==> src/rtl/alu_pkg.sv <==
// Shared types for the pipelined ALU: operation encoding and the status-flag bundle.
package alu_pkg;

  typedef enum logic [2:0] {
    ALU_ADD = 3'b000,
    ALU_SUB = 3'b001,
    ALU_AND = 3'b010,
    ALU_OR  = 3'b011,
    ALU_XOR = 3'b100,
    ALU_SLT = 3'b101,
    ALU_SHL = 3'b110,
    ALU_SHR = 3'b111
  } alu_op_t;

  typedef struct packed {
    logic zero;
    logic carry;
    logic neg;
    logic ovf;
  } alu_flags_t;

endpackage

==> src/rtl/alu_core.sv <==
// Purely combinational ALU: one operation on a/b producing result and status flags.
module alu_core
  import alu_pkg::*;
#(
  parameter int WIDTH = 8
) (
  input  logic [WIDTH-1:0] a_i,
  input  logic [WIDTH-1:0] b_i,
  input  alu_op_t          op_i,
  output logic [WIDTH-1:0] result_o,
  output alu_flags_t       flags_o
);

  localparam int SHW = $clog2(WIDTH);

  logic [WIDTH:0]   sum;
  logic [WIDTH:0]   diff;
  logic [SHW-1:0]   shamt;
  logic [WIDTH-1:0] res;
  logic             carry;
  logic             ovf;

  assign sum   = {1'b0, a_i} + {1'b0, b_i};
  assign diff  = {1'b0, a_i} - {1'b0, b_i};
  assign shamt = b_i[SHW-1:0];

  // NOTE: every output of a combinational block gets a default first, so no path leaves it unassigned and infers a latch.
  always_comb begin
    res   = '0;
    carry = 1'b0;
    ovf   = 1'b0;
    unique case (op_i)
      ALU_ADD: begin
        res   = sum[WIDTH-1:0];
        carry = sum[WIDTH];
        ovf   = (a_i[WIDTH-1] == b_i[WIDTH-1]) && (sum[WIDTH-1] != a_i[WIDTH-1]);
      end
      ALU_SUB: begin
        // The extra top bit of the widened difference is the unsigned borrow.
        res   = diff[WIDTH-1:0];
        carry = diff[WIDTH];
        ovf   = (a_i[WIDTH-1] != b_i[WIDTH-1]) && (diff[WIDTH-1] != a_i[WIDTH-1]);
      end
      ALU_AND: res = a_i & b_i;
      ALU_OR:  res = a_i | b_i;
      ALU_XOR: res = a_i ^ b_i;
      ALU_SLT: res = {{(WIDTH-1){1'b0}}, ($signed(a_i) < $signed(b_i))};
      ALU_SHL: res = a_i << shamt;
      ALU_SHR: res = a_i >> shamt;
      default: res = '0;
    endcase
  end

  assign result_o      = res;
  assign flags_o.zero  = (res == '0);
  assign flags_o.carry = carry;
  assign flags_o.neg   = res[WIDTH-1];
  assign flags_o.ovf   = ovf;

endmodule

==> src/rtl/pipelined_alu.sv <==
// Two-stage valid/ready ALU pipeline with accumulator operand and sticky overflow.
module pipelined_alu
  import alu_pkg::*;
#(
  parameter int WIDTH = 8
) (
  input  logic             clk_i,
  input  logic             rst_i,
  input  logic             in_valid_i,
  output logic             in_ready_o,
  input  logic [WIDTH-1:0] a_i,
  input  logic [WIDTH-1:0] b_i,
  input  alu_op_t          op_i,
  input  logic             acc_i,
  input  logic             acc_clr_i,
  output logic             out_valid_o,
  input  logic             out_ready_i,
  output logic [WIDTH-1:0] result_o,
  output logic             zero_o,
  output logic             carry_o,
  output logic             neg_o,
  output logic             ovf_o,
  output logic             ovf_sticky_o
);

  logic             s1_valid_q, s1_valid_d;
  logic [WIDTH-1:0] s1_result_q, s1_result_d;
  alu_flags_t       s1_flags_q, s1_flags_d;
  logic             s2_valid_q, s2_valid_d;
  logic [WIDTH-1:0] s2_result_q, s2_result_d;
  alu_flags_t       s2_flags_q, s2_flags_d;
  logic [WIDTH-1:0] acc_q, acc_d;
  logic             sticky_q, sticky_d;

  logic             s1_adv, s2_adv, in_fire;
  logic [WIDTH-1:0] op_a, alu_result;
  alu_flags_t       alu_flags;

  assign s2_adv     = !s2_valid_q || out_ready_i;
  assign s1_adv     = !s1_valid_q || s2_adv;
  assign in_ready_o = s1_adv;
  assign in_fire    = in_valid_i && s1_adv;
  assign op_a       = acc_i ? acc_q : a_i;

  alu_core #(.WIDTH(WIDTH)) u_core (
    .a_i      (op_a),
    .b_i      (b_i),
    .op_i     (op_i),
    .result_o (alu_result),
    .flags_o  (alu_flags)
  );

  always_comb begin
    s1_valid_d  = s1_valid_q;
    s1_result_d = s1_result_q;
    s1_flags_d  = s1_flags_q;
    s2_valid_d  = s2_valid_q;
    s2_result_d = s2_result_q;
    s2_flags_d  = s2_flags_q;
    acc_d       = acc_q;
    sticky_d    = sticky_q;

    if (s1_adv) s1_valid_d = in_fire;
    if (in_fire) begin
      s1_result_d = alu_result;
      s1_flags_d  = alu_flags;
      acc_d       = alu_result;
      sticky_d    = sticky_q | alu_flags.ovf;
    end
    // Clear takes priority over the update from an op accepted in the same cycle.
    if (acc_clr_i) begin
      acc_d    = '0;
      sticky_d = 1'b0;
    end

    if (s2_adv) begin
      s2_valid_d = s1_valid_q;
      if (s1_valid_q) begin
        s2_result_d = s1_result_q;
        s2_flags_d  = s1_flags_q;
      end
    end
  end

  // NOTE: sequential state uses non-blocking assignments so every flop samples pre-edge values.
  always_ff @(posedge clk_i or negedge rst_i) begin
    if (!rst_i) begin
      s1_valid_q  <= 1'b0;
      s1_result_q <= '0;
      s1_flags_q  <= '0;
      s2_valid_q  <= 1'b0;
      s2_result_q <= '0;
      s2_flags_q  <= '0;
      acc_q       <= '0;
      sticky_q    <= 1'b0;
    end else begin
      s1_valid_q  <= s1_valid_d;
      s1_result_q <= s1_result_d;
      s1_flags_q  <= s1_flags_d;
      s2_valid_q  <= s2_valid_d;
      s2_result_q <= s2_result_d;
      s2_flags_q  <= s2_flags_d;
      acc_q       <= acc_d;
      sticky_q    <= sticky_d;
    end
  end

  assign out_valid_o  = s2_valid_q;
  assign result_o     = s2_result_q;
  assign zero_o       = s2_flags_q.zero;
  assign carry_o      = s2_flags_q.carry;
  assign neg_o        = s2_flags_q.neg;
  assign ovf_o        = s2_flags_q.ovf;
  assign ovf_sticky_o = sticky_q;

endmodule

==> config.mk <==
export PLATFORM = ihp-sg13g2
export DESIGN_NAME = pipelined_alu
export DESIGN_NICKNAME = d
export VERILOG_FILES = /design/src/rtl/alu_pkg.sv /design/src/rtl/alu_core.sv /design/src/rtl/pipelined_alu.sv
export SDC_FILE = /design/constraint.sdc
export NUM_CORES = 1
export LEC_CHECK = 0
export ABC_AREA = 1
export BUFFER_PORTS_ARGS = -buffer_cell sg13g2_buf_2
export CORE_UTILIZATION = 60
export DETAILED_ROUTE_END_ITERATION = 6
export PLACE_DENSITY_LB_ADDON = 0.3
export SETUP_SLACK_MARGIN = 0.15
export SLEW_MARGIN = 20
export SYNTH_ARGS = -nofsm -noshare
export SYNTH_HDL_FRONTEND = slang
export SYNTH_SLANG_ARGS = --single-unit
==> constraint.sdc <==
create_clock -name clk_i -period 3.05 [get_ports clk_i]
set_input_delay 0.305 -clock clk_i [delete_from_list [all_inputs] [get_ports clk_i]]
set_output_delay 0.305 -clock clk_i [all_outputs]
set_load 0.03 [all_outputs]
==> metrics, run 1 <==
status finished, final reports clean; max cap viols 0; commonest cells after routing, fill and taps aside 106 x nand2_1, 58 x inv_1, 45 x o21ai_1; total power draw 0.001175 W; Most Crowded Layer GR Metal2; Design Area, Final 5305 um^2; routability cong. 0.5457; Yosys reg bits 33; most frequent CP cell nand2_2; # hold bufs at CTS 0; Netlist Area Pre-Place 4759 um^2; nature of the critical path endpoint register; post_cts resized 0; vias per cell 6.174; Max IR drop VDD 2847 uV; Nets 492; Core Box Area 7720 um^2; worst r2r dst s1_flags_q[3]$_DFFE_PN0P_; Worst Reg-to-Reg Cells 22; crit path kind primary input to register; most common library cell in the layout ignoring fill and taps nand2_1; sequential fraction of the synthesis area 33.97%; row count 23; Placed Instances 456; Final min period 1958 ps; CTS tree done; vias in the first global route 2889; PwrDens 221.5 nW/um^2; diode count 0; warnings from Yosys 1; H-Tree Depth 3; CP Max Fanout 8; max-fanout violation count 0; grt ovf 0; Final Max Slew Viols 0; Detail Placement HPWL 8763 um; CTS max path bufs 2; CP delay by family, top simple AND/OR/NAND/NOR gates; Syn Nets 436; effective utilization at floorplan 61.65%; share of cells above drive strength 1 15.47%; largest net degree at the start of global routing 9; cts bufs inserted 9; CP Cell Sequence buf_2 -> o21ai_1 -> xnor2_1 -> nand2_1 -> nand2_1 -> nand2_2 -> nand2_2 -> nand2_2 -> nand2_2 -> nand2_2 -> nand2_2 -> nand2_2 -> nand2_2 -> nor2_1 -> nor2_2 -> nand2_1 -> nand2_1 -> nand2_1 -> a21oi_1; initial antenna violation count 0; Metal3 wire length 4664 um; Hold WS 284.2 ps; clk_skew 3.611 ps; Reg2Reg Setup Slack 1190 ps; Yosys top cell by area dfrbpq_1; fin cells 472; data arrival time of the critical path 2050 ps; CP peak stage delay 340 ps; Synth Instances 411; GRT Total Usage 9.625%; Setup Fix Bufs, Post-CTS 0; Metal3 usage 14.64%; Starting DRT DRC Count 145; Area Overhead vs Synth 11.48%; routed length on Metal4 648 um; Die Height 124.1 um; Placed Area 5137 um^2; first-pass GRT wire length 17340 um; fin crit share 64.21%; antenna viol nets, final 0; hold path startpoint in_valid_i; GR Layer Usage Metal2 24.70%; top post-synthesis cells by area dfrbpq_1 34%, nand2_1 16%, o21ai_1 8.6%; Pre-antenna DRT Iters 4; hold crit path type primary input to register; CP max-delay cell o21ai_1; Worst Path Required 3140 ps; residual DRC count 0; wire per inst 22.57 um; Most used DFF post-synth dfrbpq_1; final hold violations 0; Achievable Freq 510.6 MHz; Clock Latency Late Sink 210 ps; worst hold path depth 3; CP bufs+invs 1; WHS Endpoint s1_valid_q$_DFFE_PN0P_; instance count on the critical path 19; Metal4 Usage GRT 0.5183%; Setup violations, final 0; routed vias 2914; root buf cell buf_4; final wirelength 10650 um; Leakage 165.3 nW; Clock transition at path regs 40 ps; clock sinks 33; Cell variety after synth 29; Reg2Reg Launch Point acc_q[1]$_DFFE_PN0P_; die area 15390 um^2; die width 124.1 um; WL Metal2 5338 um; Port Buffers 39; unrepaired setup endpoints after global routing false; Yosys top cell area share 33.97%; I/O pins 40; FILL cells 448; CP startpoint acc_i; Slew HR 77.71%; crit start category primary input; Well Taps 0; Syn Area/Cell 11.58 um^2; setup TNS 0 ps; Least-Margin Pin Slew 558.9 ps
==> worst register-to-register path: cells and delay by family (launching register included) <==
kind | cells | stage delay [ps]
flip-flops | 1 | 190
AND/OR/NAND/NOR | 22 | 1550
==> how the worst max path moves through the flow <==
stage	slack (ps)	endpoint
2_1_floorplan	1340	s1_flags_q[3]$_DFFE_PN0P_
3_3_place_gp	980	s1_flags_q[3]$_DFFE_PN0P_
3_5_place_dp	910	ovf_sticky_o$_DFFE_PN0P_
4_1_cts	1130	s1_result_q[7]$_DFFE_PN0P_
5_1_grt	910	ovf_sticky_o$_DFFE_PN0P_
6_report	1090	ovf_sticky_o$_DFFE_PN0P_
==> cells by family (layout without fill, tap and decap cells) <==
kind of cell | Yosys count | count (layout) | synth area share (%)
buffers and inverters | 63 | 124 | 8.083
and+or+nand+nor | 240 | 240 | 42.47
muxes | 1 | 1 | 0.3813
AOI/OAI and AO/OA | 70 | 70 | 13.87
xor gates and xnor gates | 4 | 4 | 1.220
DFF | 33 | 33 | 33.97
==> through the flow <==
step / setup WS [ps] / util (%)
floorplan: 1336 / -
global placement: 982.9 / 66.53
detailed placement: 913.1 / 66.53
CTS: 1133 / 68.72
global route: 906.2 / 68.72
finish: 1092 / 68.72
==> flip-flops by register name, indices dropped and copies added (netlist names) <==
| signal | count |
|---|---|
| acc_q | 8 |
| carry_o | 1 |
| out_valid_o | 1 |
| ovf_o | 1 |
| ovf_sticky_o | 1 |
| result_o | 8 |
| s1_flags_q | 3 |
| s1_result_q | 8 |
| s1_valid_q | 1 |
| zero_o | 1 |
==> layout make-up <==
class | count | area, um^2 | share of cell area, %
timing repair buffer | 56 | 477.2 | 8.995
clock buffer | 9 | 130.6 | 2.462
clock inverter | 7 | 38.10 | 0.7182
sequential | 33 | 1617 | 30.47
inverter | 52 | 284.9 | 5.369
multi-input combinational | 315 | 2758 | 51.98
==> cell usage after synthesis (2+ instances only) <==
library cell / instances
and3_1: 7
a221oi_1: 2
nor2_2: 2
a22oi_1: 4
nand2b_1: 3
nand2_2: 19
buf_1: 8
nor3_1: 11
a21oi_1: 17
inv_1: 51
nand2_1: 106
nor4_1: 2
nand3_1: 41
a21o_1: 2
buf_2: 2
nor2_1: 30
xnor2_1: 4
nor2b_1: 6
dfrbpq_1: 33
o21ai_1: 45
and2_1: 7
nand4_1: 2
==> per-layer routing <==
layer | share of wire (%) | up-vias
Metal4 | 6.1 | 0
Metal5 | 0 | -
Metal2 | 50 | 1322
Metal3 | 44 | 117
Metal1 | - | 1475
==> where the power goes <==
part           switching [W]  total, W  internal [W]
logic               0.000184  0.000276     0.0000919
clock network       0.000104  0.000218      0.000115
registers          0.0000171  0.000680      0.000663
total               0.000305   0.00117      0.000870
Note: power is estimated with default switching activity, not from simulation.
==> run 2: changes to the inputs <==
CORE_UTILIZATION = 53   (was 60)
clock period = 1.7 ns   (was 3.05 ns; I/O delays follow)
==> run 2 against run 1 <==
Against the previous run:
- critical path depth is 2 lower
- setup slack worse by 1100 ps
- wire length is 12% higher
- combinational power is 120% higher
- critical path type is now register to register
==> metrics, run 2 (synthesized netlist as in run 1, its figures left out) <==
Clock transition at path regs 40 ps; nature of the critical path endpoint register; CP bufs+invs 7; Slew HR 83.78%; status finished, final reports clean; routed vias 3295; Nets 601; hold crit path type primary input to register; setup TNS 0 ps; vias in the first global route 3201; Starting DRT DRC Count 266; CP max-delay cell dfrbpq_1; residual DRC count 0; CTS tree done; final core utilization 73.26%; Port Buffers 39; H-Tree Depth 3; share of cells above drive strength 1 17.90%; Final min period 1698 ps; Final Max Slew Viols 0; vias per cell 5.671; die area 16840 um^2; Core Box Area 8535 um^2; CP peak stage delay 180 ps; Worst Reg-to-Reg Cells 17; Reg2Reg Setup Slack 2 ps; worst r2r dst acc_q[3]$_DFFE_PN0P_; max-fanout violation count 0; cts bufs inserted 9; clk_skew 4.415 ps; Max IR drop VDD 5061 uV; clock sinks 33; Detail Placement HPWL 9483 um; root buf cell buf_4; most frequent CP cell buf_1; Most Crowded Layer GR Metal2; CP Cell Sequence nand2_1 -> o21ai_1 -> buf_2 -> nand2_1 -> and2_1 -> a21o_1 -> nor2_2 -> nor3_2 -> nand2_2 -> buf_1 -> buf_1 -> buf_1 -> buf_1 -> buf_1 -> buf_1 -> o21ai_1 -> a21oi_1; crit path to acc_q[3]$_DFFE_PN0P_; total power draw 0.002223 W; CTS max path bufs 2; CP startpoint acc_q[2]$_DFFE_PN0P_; routability cong. 0.5814; CP Max Fanout 5; Worst Path Required 1800 ps; # hold bufs at CTS 0; grt ovf 0; most common library cell in the layout ignoring fill and taps buf_1; final wirelength 11880 um; initial antenna violation count 0; Leakage 174.6 nW; GRT Total Usage 9.827%; Die Height 129.8 um; Least-Margin Pin Slew 406.6 ps; I/O pins 40; die width 129.8 um; Setup violations, final 0; Area Overhead vs Synth 31.38%; Metal3 usage 15.16%; first-pass GRT wire length 19170 um; final hold violations 0; commonest cells after routing, fill and taps aside 118 x buf_1, 90 x nand2_1, 58 x inv_1; crit path kind register to register; Achievable Freq 588.8 MHz; largest net degree at the start of global routing 9; max cap viols 0; unrepaired setup endpoints after global routing true; antenna viol nets, final 0; Reg2Reg Launch Point acc_q[2]$_DFFE_PN0P_; instance count on the critical path 17; Pre-antenna DRT Iters 4; fin crit share 99.91%; GR Layer Usage Metal2 24.86%; Clock Latency Late Sink 220 ps; Well Taps 0; data arrival time of the critical path 1790 ps; crit start category register; row count 24; Metal4 Usage GRT 0.5782%; wire per inst 20.44 um; CP delay by family, top buffers and inverters; FILL cells 436; PwrDens 355.5 nW/um^2; effective utilization at floorplan 55.76%; diode count 0
run 2: cell count changes in the layout (fill, tap and decap cells not counted), sizes merged:
cell,before,now
buf,65,174
run 2: tightest hold or removal path: stages:
cell and delay (ps):
buf_2 60, inv_1 50, nand2_1 50
run 2: worst min-delay path by stage:
stage,end,start,cells after the start
6_report,s1_valid_q$_DFFE_PN0P_,in_valid_i,3
5_1_grt,s1_valid_q$_DFFE_PN0P_,in_valid_i,3
4_1_cts,ovf_sticky_o$_DFFE_PN0P_,acc_clr_i,2
3_5_place_dp,result_o[2]$_DFFE_PN0P_,result_o[2]$_DFFE_PN0P_,2
3_3_place_gp,result_o[1]$_DFFE_PN0P_,result_o[1]$_DFFE_PN0P_,2
2_1_floorplan,acc_q[0]$_DFFE_PN0P_,acc_clr_i,1
run 2: per-stage QoR:
| step | instances | hold WS, ps | area, um^2 | setup WS, ps |
|---|---|---|---|---|
| floorplan | 411 | 222.7 | 4759 | 126.4 |
| global placement | 543 | 277.2 | 5824 | -70.11 |
| detailed placement | 543 | 280.0 | 5824 | -136.7 |
| CTS | 576 | 123.9 | 6183 | 52.10 |
| global route | 581 | 120.1 | 6252 | -161.3 |
| finish | 581 | 135.9 | 6252 | 1.605 |
run 2: area by class of cell:
class                   instances  area (um^2)  area share (%)
clock buffers                   9        130.6           2.089
clock inverters                 7        38.10          0.6094
inverters                      52        284.9           4.556
multi-input cells             315         2854           45.65
flip-flops and latches         33         1618           25.89
repair buffers                165         1326           21.21
run 2: report_power, final:
group	internal (W)	switching [W]	total, W
Sequential	0.00119	0.0000303	0.00122
Clock	0.000206	0.000191	0.000397
Combinational	0.000236	0.000369	0.000605
run 2: per-layer routing:
layer   vias up  routed length (um)
Metal4        3                 740
Metal5        -                  27
Metal1     1695                   -
Metal3      138                5062
Metal2     1459                6048
run 2: what timing repair did:
item,in CTS,in global routing
resized for setup,17,6
setup endpoints to repair,12,16
gates cloned,0,0
pin swaps,15,15
setup buffers,17,5
endpoints found under the hold margin,0,0
==> run 3: changes to the inputs <==
ABC_AREA = 0   (was 1)
CORE_UTILIZATION = 55   (was 53)
==> run 3 against run 2 <==
Against the previous run:
- the run now ends with setup timing unresolved
- count of clock-buffer cells in the layout did not move
- global-route usage rose by 1.3 points
- clock skew fell by 0.54 ps
- power rose by 16%
- clock power barely moved
- setup slack got worse by 180 ps
- utilization fell by 1.2 points
- wire length rose by 37%
- sequential cell count did not move
- via count rose by 29%
- synthesized cell count rose by 14%
- largest cell class unchanged
- largest power group unchanged
==> metrics, run 3 <==
diode count 0; die area 20000 um^2; Placed Instances 610; crit path kind register to register; Final Max Slew Viols 0; max cap viols 0; Most used DFF post-synth dfrbpq_1; wire per inst 25.14 um; NetSw 0.0007554 W; Yosys top cell by area dfrbpq_1; most common library cell in the layout ignoring fill and taps buf_1; Starting DRT DRC Count 339; Multi-input gate area 4102 um^2; Least-Margin Pin Slew 277.7 ps; clock sinks 33; Area Overhead vs Synth 25.17%; Cell variety after synth 42; internal power 0.001814 W; nature of the critical path endpoint register; Netlist Area Pre-Place 6229 um^2; fin cells 647; Syn Nets 493; CP peak stage delay 200 ps; hold crit path type primary input to register; PwrDens 329.6 nW/um^2; Clock Power Share 15.5%; final hold violations 0; Leakage 237.8 nW; FILL cells 537; Yosys top cell area share 25.95%; root buf cell buf_4; I/O pins 40; Worst Path Required 1810 ps; total power draw 0.002570 W; vias per cell 6.564; initial antenna violation count 0; CTS tree done; Sw Ratio 29.40%; part of the power in registers 48.0%; setup slack after placement -332.7 ps; Well Taps 0; grt ovf 0; GRT Total Usage 11.13%; CP bufs+invs 4; CP Cell Sequence mux2_2 -> buf_8 -> buf_1 -> nor2_2 -> buf_1 -> or2_2 -> a221oi_1 -> nor2_2 -> buf_2 -> and2_1 -> mux2_1 -> xor2_1 -> a21oi_2 -> a21o_1; antenna viol nets, final 0; Detail Placement HPWL 12800 um; routed vias 4247; CP delay by family, top compound AO/OA/AOI/OAI gates; data arrival time of the critical path 1990 ps; Slew HR 88.93%; vias in the first global route 4000; count leader, synth nand2_1; Achievable Freq 531.9 MHz; Syn Area/Cell 13.31 um^2; effective utilization at floorplan 57.53%; unrepaired setup endpoints after global routing true; failing checks setup timing; clk_skew 3.870 ps; H-Tree Depth 3; Synth Instances 468; Comb pwr share 36.6%; Reg area 1620 um^2; die width 141.4 um; largest net degree at the start of global routing 9; CP Max Fanout 4; Core Box Area 10830 um^2; routability cong. 0.5227; top post-synthesis cells by area dfrbpq_1 26%, a21oi_1 6.6%, o21ai_1 6.6%; final core utilization 72.01%; commonest cells after routing, fill and taps aside 130 x buf_1, 60 x buf_2, 50 x nand2_1; Final min period 1880 ps; Placed Area 7198 um^2; Port Buffers 39; Max IR drop VDD 4163 uV; Nets 667; final wirelength 16260 um; share of cells above drive strength 1 21.48%; Clock transition at path regs 40 ps; CP max-delay cell dfrbpq_2; residual DRC count 0; most frequent cells after synthesis 52 x nand2_1, 45 x a21oi_1, 45 x o21ai_1; cts bufs inserted 9; crit start category register; Setup violations, final 10; Pre-antenna DRT Iters 5; Yosys reg bits 33; status finished with violations; sequential fraction of the synthesis area 25.95%; row count 27; first-pass GRT wire length 25620 um; Design Area, Final 7796 um^2; warnings from Yosys 1; Die Height 141.4 um; max-fanout violation count 0; Clock Latency Late Sink 220 ps; final worst slack -180.1 ps; fin crit share 110.6%; CTS max path bufs 2
[run 3: logic make-up (layout without fill, tap and decap cells)]
logic type | count (synthesis) | after routing | share of synthesized area, %
buffers and inverters | 61 | 240 | 10.49
XOR/XNOR | 8 | 8 | 1.864
multiplexers | 32 | 32 | 12.03
flip-flops | 33 | 33 | 25.95
AO/OA/AOI/OAI | 113 | 113 | 18.03
AND/OR/NAND/NOR | 221 | 221 | 31.64
[run 3: final timing paths]
check	start	to	slack [ps]	depth (start not counted)
setup / recovery	acc_q[1]$_DFFE_PN0P_	s1_flags_q[3]$_DFFE_PN0P_	-180	14
hold / removal	acc_clr_i	ovf_sticky_o$_DFFE_PN0P_	80	2
setup reg to reg	acc_q[1]$_DFFE_PN0P_	s1_flags_q[3]$_DFFE_PN0P_	-180	14
hold reg to reg	result_o[5]$_DFFE_PN0P_	result_o[5]$_DFFE_PN0P_	280	2
max in group asynchronous	rst_i	acc_q[2]$_DFFE_PN0P_	1180	2
min in group asynchronous	rst_i	s1_valid_q$_DFFE_PN0P_	180	1
[run 3: layout make-up]
class,count,area share [%]
clock buffer,9,1.676
clock inverter,7,0.4887
inverter,18,1.327
multi-input combinational,374,52.62
sequential,33,20.78
timing repair buffer,206,23.11
[run 3: metrics by stage]
step | setup TNS (ps) | hold WS (ps)
floorplan | -331.0 | 222.7
global placement | -3032 | 272.7
detailed placement | -3629 | 277.4
CTS | -543.3 | 68.63
global route | -2685 | 55.00
finish | -1228 | 78.71
[run 3: timing repair]
item                                    4_1_cts  5_1_grt
resized for setup                            26       25
endpoints found under the setup margin       19       20
hold buffers                                  0        0
setup buffers                                10       11
pin swaps                                    11       20
[run 3: power by group through the flow]
stage	Sequential [W]	Clock, W	Combinational (W)
2_1_floorplan	0.00129	0	0.000503
3_3_place_gp	0.00124	0	0.000814
3_5_place_dp	0.00124	0	0.000837
4_1_cts	0.00123	0.000407	0.000872
5_1_grt	0.00124	0.000442	0.00102
6_report	0.00123	0.000398	0.000940
[run 3: routing by layer]
| layer | up-vias | GRT usage [%] | wire length [um] |
|---|---|---|---|
| Metal1 | 2041 | - | - |
| Metal2 | 1937 | 28.34 | 7763 |
| Metal3 | 267 | 17.06 | 6937 |
| Metal4 | 2 | 0.4881 | 1553 |
| Metal5 | - | 0 | 9 |
